**src/rtl/seg7_output_logic.sv**
```systemverilog
// Six-digit multiplexed hex display driver: 4 data digits, 2 PC digits and an LED bar, snapshotted once per frame.
// Outputs are registered, one cycle behind internal state. There is no flow control. BLANK_CYCLES >= DIV_MAX+1 is illegal because the digits never light.
module seg7_output_logic #(
  parameter int unsigned DIV_MAX      = 49999,
  parameter int unsigned DIV_WIDTH    = 16,
  parameter int unsigned BLANK_CYCLES = 8
) (
  input  logic        clk,
  input  logic        reset_cpu,
  input  logic [15:0] output_port,
  input  logic [7:0]  PC_below8bit,
  input  logic        freeze,
  output logic [6:0]  seg,
  output logic        dp,
  output logic [5:0]  an,
  output logic [7:0]  led,
  output logic        frame_start
);

  localparam int unsigned BW = (BLANK_CYCLES < 1) ? 1 : $clog2(BLANK_CYCLES + 1);
  localparam logic [BW-1:0] BLANK_INIT = BW'(BLANK_CYCLES);
  localparam logic [DIV_WIDTH-1:0] DIV_TC = DIV_WIDTH'(DIV_MAX);

  logic [DIV_WIDTH-1:0] prescaler_q, prescaler_d;
  logic [2:0]           index_q, index_d;
  logic                 first_q, first_d;
  logic [15:0]          snap_data_q, snap_data_d;
  logic [7:0]           snap_pc_q, snap_pc_d;
  logic [BW-1:0]        blank_q, blank_d;
  logic [6:0]           seg_q, seg_d;
  logic                 dp_q, dp_d;
  logic [5:0]           an_q, an_d;
  logic [7:0]           led_q, led_d;
  logic                 frame_start_q, frame_start_d;

  logic       tick;
  logic       wrap;
  logic       load;
  logic [3:0] nib;

  function automatic logic [6:0] hex_decode(input logic [3:0] v);
    logic [6:0] r;
    case (v)
      4'h0: r = 7'h40;
      4'h1: r = 7'h79;
      4'h2: r = 7'h24;
      4'h3: r = 7'h30;
      4'h4: r = 7'h19;
      4'h5: r = 7'h12;
      4'h6: r = 7'h02;
      4'h7: r = 7'h78;
      4'h8: r = 7'h00;
      4'h9: r = 7'h10;
      4'hA: r = 7'h08;
      4'hB: r = 7'h03;
      4'hC: r = 7'h46;
      4'hD: r = 7'h21;
      4'hE: r = 7'h06;
      default: r = 7'h0E;
    endcase
    return r;
  endfunction

  always_comb begin
    tick = (prescaler_q == DIV_TC);
    wrap = tick && (index_q == 3'd5);
    // first_q forces a snapshot on the first edge after reset, so the display never shows stale zeros for a whole frame
    load = first_q || wrap;

    prescaler_d = tick ? '0 : prescaler_q + 1'b1;
    first_d     = 1'b0;

    index_d = index_q;
    if (tick) index_d = wrap ? 3'd0 : index_q + 3'd1;

    snap_data_d = snap_data_q;
    snap_pc_d   = snap_pc_q;
    if (load && !freeze) begin
      snap_data_d = output_port;
      snap_pc_d   = PC_below8bit;
    end

    blank_d = blank_q;
    if (tick)                blank_d = BLANK_INIT;
    else if (blank_q != '0)  blank_d = blank_q - 1'b1;

    case (index_q)
      3'd0:    nib = snap_data_q[3:0];
      3'd1:    nib = snap_data_q[7:4];
      3'd2:    nib = snap_data_q[11:8];
      3'd3:    nib = snap_data_q[15:12];
      3'd4:    nib = snap_pc_q[3:0];
      default: nib = snap_pc_q[7:4];
    endcase

    seg_d         = hex_decode(nib);
    dp_d          = (index_q != 3'd4);
    an_d          = (blank_q != '0) ? 6'h3F : ~(6'b000001 << index_q);
    led_d         = snap_pc_q;
    frame_start_d = load;
  end

  always_ff @(posedge clk or posedge reset_cpu) begin
    if (reset_cpu) begin
      prescaler_q   <= '0;
      index_q       <= 3'd0;
      first_q       <= 1'b1;
      snap_data_q   <= 16'h0000;
      snap_pc_q     <= 8'h00;
      blank_q       <= BLANK_INIT;
      seg_q         <= 7'h7F;
      dp_q          <= 1'b1;
      an_q          <= 6'h3F;
      led_q         <= 8'h00;
      frame_start_q <= 1'b0;
    end else begin
      prescaler_q   <= prescaler_d;
      index_q       <= index_d;
      first_q       <= first_d;
      snap_data_q   <= snap_data_d;
      snap_pc_q     <= snap_pc_d;
      blank_q       <= blank_d;
      seg_q         <= seg_d;
      dp_q          <= dp_d;
      an_q          <= an_d;
      led_q         <= led_d;
      frame_start_q <= frame_start_d;
    end
  end

  assign seg         = seg_q;
  assign dp          = dp_q;
  assign an          = an_q;
  assign led         = led_q;
  assign frame_start = frame_start_q;

endmodule

```
**config.mk**
```make
export PLATFORM = asap7
export DESIGN_NAME = seg7_output_logic
export DESIGN_NICKNAME = d
export VERILOG_FILES = /design/src/rtl/seg7_output_logic.sv
export SDC_FILE = /design/constraint.sdc
export NUM_CORES = 1
export LEC_CHECK = 0
export BUFFER_PORTS_ARGS = -buffer_cell BUFx2_ASAP7_75t_R
export CAP_MARGIN = 40
export CORE_MARGIN = 0.5
export CORE_UTILIZATION = 53
export CORNER = WC
export DETAILED_ROUTE_END_ITERATION = 7
export PLACE_DENSITY_LB_ADDON = 0.25
export SLEW_MARGIN = 20
export SYNTH_ARGS = -nofsm -noshare
export SYNTH_HDL_FRONTEND = slang
export SYNTH_SLANG_ARGS = --single-unit
export TNS_END_PERCENT = 100
```
**constraint.sdc**
```tcl
# times in ps, capacitances in fF
create_clock -name clk -period 580 [get_ports clk]
set_input_delay 116 -clock clk [delete_from_list [all_inputs] [get_ports clk]]
set_output_delay 116 -clock clk [all_outputs]
set_load 1 [all_outputs]
```
Word-level counts from Yosys, hierarchy flattened
Memories as Yosys holds them, arrays and structs flattened. A register that Yosys moved wholly into a read port is not among the register bits.
Index checks and enable logic that the tools add are counted.
{"block": "totals", "mem_bits_rw": 0, "n_memories": 1, "latchBits": 0, "register_bits": 64, "mem_bits_ro": 112}
{"name": "(name not given)", "words": 16, "width": 7, "rd": 1, "rd_clocked_by_memory_dff": 1, "wr": 0, "line_no": "43", "text": "case (v)"}
{"block": "classes", "div_mod_pow": 0, "n_mux": 6, "n_shift": 1, "bitwise_logic": 1, "reduce_logical": 7, "multipliers": 0, "n_eq_ne": 7, "order_cmp": 0, "add_sub_neg": 3}
{"op": "$pmux W4 S5", "n": 1}
{"op": "$add A16 B1 Y16 const B", "n": 1}
{"op": "$eq A16 B16 Y1 const B", "n": 1}
{"op": "$mux W16", "n": 1}
{"op": "$mux W4", "n": 2}
{"op": "$eq A3 B2 Y1 const B", "n": 2}
{"op": "$eq A3 B3 Y1 const B", "n": 2}
{"op": "$mux W6", "n": 1}
{"op": "$not A6 Y6", "n": 1}
{"op": "$shl A1 B3 Y6 const A", "n": 1}
{"op": "$reduce_bool A4 Y1", "n": 1}
{"op": "$sub A4 B1 Y4 const B", "n": 1}
{"op": "$add A3 B1 Y3 const B", "n": 1}
{"op": "$eq A3 B1 Y1 const B", "n": 1}
{"op": "$logic_not A3 Y1", "n": 1}
{"op": "$mux W3", "n": 1}
{"op": "$ne A3 B3 Y1 const B", "n": 1}
{"op": "$logic_and A1 B1 Y1", "n": 2}
{"op": "$reduce_bool A2 Y1", "n": 1}
{"op": "$logic_not A1 Y1", "n": 1}
{"op": "$logic_or A1 B1 Y1", "n": 1}

Longest topological paths before layout
{"block": "depth", "depth_word": 4, "depth_mapped": 8}

Worst setup path before layout
No wires, ideal clock.
{"block": "synth_path", "path_type": "reg-to-reg", "start": "register prescaler_q[0]", "end": "register snap_data_q[4]", "path_stages_with_launch": 8, "slack_ps": 93.0, "arrival_time_ps": 446.9, "required_time_ps": 539.9, "setup_time_ps": 40.1, "synth_period_minus_slack_ps": 487.0, "cell_sequence": "DFFASRHQNx1 -> OR4x2 -> OR4x2 -> OAI21x1 -> BUFx3 -> NAND2x2 -> BUFx3 -> AOI22x1"}
{"block": "synth_between", "elab_chain_cells": 4}
{"element": "from (decl)", "line_no": "24", "text": "logic [DIV_WIDTH-1:0] prescaler_q, prescaler_d;"}
{"element": "from (signal assigned)", "line_no": "117", "text": "prescaler_q <= prescaler_d;"}
{"element": "$eq A16 B16 Y1", "line_no": "65", "text": "tick = (prescaler_q == DIV_TC);"}
{"element": "$logic_and A1 B1 Y1", "line_no": "66", "text": "wrap = tick && (index_q == 3'd5);"}
{"element": "$logic_or A1 B1 Y1", "line_no": "68", "text": "load = first_q || wrap;"}
{"element": "$logic_and A1 B1 Y1", "line_no": "78", "text": "if (load && !freeze) begin"}
{"element": "to (signal assigned)", "line_no": "120", "text": "snap_data_q <= snap_data_d;"}
{"element": "to (decl)", "line_no": "27", "text": "logic [15:0] snap_data_q, snap_data_d;"}
No other way between the ends.
A chain may end at the register's enable or synchronous reset.

Worst setup path after layout
{"block": "layout_path", "start": "register prescaler_q[0]", "end": "register snap_data_q[7]"}
The elaborated chain is that of the path after synthesis.

==> reports/metrics.yaml <==
clocking:
  cts_sinks: 71
  cts.clk_slew.worst_paths_ps: 64
  cts_tree: "built"
  cts_max_path_buffers: 2
  postCtsSetupBuffers: 0
  cts_made_buffers: 9
  clock_latency_ps: 102
  clock-root-buffer: "BUFx2"
  holdBufCountCts: 0
  htree_levels: 3
  cts_resized: 0
worst_setup_path:
  cp-start-kind: "flop"
  cpMaxStageDelayCell: "DFFASRHQNx1"
  cp_top_family: "simple AND/OR/NAND/NOR gates"
  endpoint_kind: "flop"
  cp-startpoint: "prescaler_q[0]"
  path_buf_inv: 2
  path_class: "flop to flop"
  crit_required_ps: 646
  crit_path_max_fanout: 11
  cp_cell_sequence: "OR4x2 > OR4x2 > OAI21x1 > NAND2x2 > BUFx10 > BUFx10 > AOI22x1"
  crit_path_max_incr_delay_ps: 130
  critPathArrivalTime_ps: 586
  r2r_start: "prescaler_q[0]"
  reg2reg_depth: 7
  reg2reg_to: "snap_data_q[7]"
  r2r_slack_ps: 60
pwr:
  pwr-share-clk_pct: 30.7
  p_sw_share_pct: 34.9
  vdd_drop_max_mv: 1.23
  leakage_nw: 562
  seqPwrFrac_pct: 50.0
  powerDensity_mw_per_mm2: 3400
  power_frac_comb_pct: 19.3
  internal-power_mw: 0.135
  p_sw_mw: 0.0726
run:
  maxCapViolations: 0
cells_and_area:
  syn_to_final_growth_pct: 19.8
  design_area_um2: 61.2
  antennaDiodeCount: 0
  final_core_util_pct: 64.4
  multi_input_area_um2: 20.5
  fillers: 512
  nets: 482
  final_layout_size_suffix_gt1_share_pct: 27.6
  regArea_um2: 26.9
yosys:
  synthAdderAreaFrac_pct: 0
  ys_ff_latch: 71
  synthDistinctLibCells: 33
  synth-async-reset-ratio_pct: 100
  synth_top_area_share_pct: 52.7
  yosysWarnings: 1
  synth_compound_area_share_pct: 16.4
  synth_comb_area_leader: "simple AND/OR/NAND/NOR gates"
  netlist.top_cell.by_area: "DFFASRHQNx1"
  syn_area_um2: 51.1
  synth_simple_gate_area_share_pct: 20.2
  syn_inst: 331
  ys_seq_area_share_pct: 52.7
  yosys-top-cells-area: "DFFASRHQNx1 (53%), AOI22x1 (7.1%), NOR2x1 (6.3%)"
  syn_area_per_cell_um2: 0.154
  synthXorXnorAreaFrac_pct: 3.45
  synthFlopType: "DFFASRHQNx1"
drt:
  antenna_left: 0
  drt_iter0_drc: 52
  first_pass_iters: 4
  via_count: 3302
  wl_per_cell_um: 1.52
  avgViaCountPerCell: 6.21
  drt-total-wl_um: 807
  drc: 0
hold_path:
  min_from: "PC_below8bit[0]"
  min_path_cells: 3
  hold_end: "led_d[0]"
  hold_path_class: "primary input to flop"
placement:
  placed_cell_area_um2: 59.2
  dp_hpwl_um: 599
  portBuffers: 49
  place.gp.congestion: 0.539
  pre_cts_ws_ps: 82.5
floorplanning:
  die_w_um: 10.8
  initial_core_util_pct: 53.8
  chipHeight_um: 10.8
  rows: 36
  dieArea_um2: 117
  core_um2: 95.0
  pin_count: 50
timing:
  hold_viol: 0
  worst_slack_ps: 59.8
  drv_slew: 0
  fin_crit_ps: 520
  skew_ps: 12.0
  maxSlewHeadroom_pct: 25.3
  clock.fmax_mhz: 1920
  rsz0062_at_grt: "false"
  fin_crit_sh_pct: 89.7
  tns_ps: 0
  hold-worst-slack_ps: 35.0
  worst_slew_pin_slew_ps: 239
  setup_violations: 0
global_route:
  grt_pass1_vias: 3068
  grtUsageTotal_pct: 9.37
  grt.overflow.total: 0
  grt_max_degree: 46
  grt_pass1_wl_um: 1380
outcome:
  status: "finished clean"
[area by class of cell]
cell class              instances  area share (%)
flip-flops and latches         71            44.0
tie cells                      72            5.15
repair buffers                 58            7.39
clock buffers                   9            1.07
well taps                      72            3.43
inverters                      55            3.98
clock inverters                 7            1.45
multi-input cells             188            33.5
[metrics by stage]
stage,cells,total power [mW]
floorplan,401,0.136
global placement,514,0.146
detailed placement,514,0.146
CTS,530,0.208
global route,532,0.216
finish,532,0.208
[state kept, by name, indices dropped and copies added, names as in the netlist]
| register | flops |
|---|---|
| led | 8 |
| prescaler_q | 16 |
| led_d | 8 |
| snap_data_q | 16 |
| an | 6 |
| blank_q | 4 |
| dp | 1 |
| seg | 7 |
| first_q | 1 |
| frame_start | 1 |
| index_q | 3 |
[synth_stat cells, types with 2 or more instances]
| cell | count |
|---|---|
| AND3x1 | 13 |
| BUFx2 | 10 |
| OR4x2 | 2 |
| OR2x2 | 5 |
| OAI21x1 | 5 |
| AND4x1 | 4 |
| XOR2x2 | 3 |
| OR3x1 | 11 |
| AO211x2 | 2 |
| NAND2x1 | 11 |
| NOR2x1 | 37 |
| AO32x1 | 2 |
| AO221x1 | 5 |
| OA211x2 | 7 |
| AO21x1 | 6 |
| XNOR2x2 | 8 |
| INVx1 | 55 |
| OA21x2 | 4 |
| AOI22x1 | 25 |
| AND2x2 | 17 |
| OR4x1 | 9 |
| BUFx3 | 5 |
| AOI21x1 | 5 |
| DFFASRHQNx1 | 71 |
[power groups by stage]
stage	registers [mW]	clock network, mW	logic [mW]
2_1_floorplan	0.106	0	0.0302
3_3_place_gp	0.107	0	0.0390
3_5_place_dp	0.107	0	0.0395
4_1_cts	0.104	0.0647	0.0396
5_1_grt	0.105	0.0682	0.0428
6_report	0.104	0.0640	0.0401
[routing by layer]
layer / routed length (µm) / vias to the layer above / share of wire (%) / GRT usage (%)
M7: 0 / - / 0 / 0
M6: 0 / 0 / 0 / 0
M5: 21 / 0 / 2.6 / 2.70
M4: 61 / 33 / 7.6 / 2.75
M3: 417 / 172 / 52 / 18.5
M2: 308 / 1825 / 38 / 22.2
M1: - / 1272 / - / -
[cells by family after synthesis]
family,count (synthesis)
AO/OA/AOI/OAI,64
flip-flops,71
other,2
AND/OR/NAND/NOR,113
XOR/XNOR,11
buffers and inverters,70
[cells in the final DEF, fill, tap and decap left out, types with 2 or more instances in the layout]
| master | Yosys | layout |
|---|---|---|
| AO211x2 | 2 | 2 |
| TIEHIx1 | 1 | 71 |
| OR2x2 | 5 | 5 |
| OR3x1 | 11 | 11 |
| AOI22x1 | 25 | 25 |
| INVx1 | 55 | 54 |
| BUFx3 | 5 | 2 |
| OA21x2 | 4 | 4 |
| AOI21x1 | 5 | 5 |
| NAND2x1 | 11 | 11 |
| XNOR2x2 | 8 | 8 |
| OR4x1 | 9 | 9 |
| DFFASRHQNx1 | 71 | 71 |
| AO21x1 | 6 | 6 |
| OA211x2 | 7 | 7 |
| AO32x1 | 2 | 2 |
| AND2x2 | 17 | 17 |
| AND3x1 | 13 | 13 |
| AND4x1 | 4 | 4 |
| BUFx10 | 0 | 2 |
| OAI21x1 | 5 | 5 |
| AO221x1 | 5 | 5 |
| XOR2x2 | 3 | 3 |
| NOR2x1 | 37 | 37 |
| INVx3 | 0 | 3 |
| BUFx2 | 10 | 63 |
| OR4x2 | 2 | 2 |
| INVx6 | 0 | 2 |
[worst register-to-register path, stage delays in order, from the launching register on]
cell and delay [ps]:
DFFASRHQNx1 130, OR4x2 91, OR4x2 74, OAI21x1 34
NAND2x2 31, BUFx10 50, BUFx10 49, AOI22x1 26
[worst max path at each step]
stage | end | cells after the start
2_1_floorplan | snap_data_q[4] | 7
3_3_place_gp | prescaler_q[15] | 5
3_5_place_dp | prescaler_q[15] | 5
4_1_cts | seg[0] | 6
5_1_grt | snap_data_q[7] | 7
6_report | snap_data_q[7] | 7
Power figures use the tool's default switching activity.
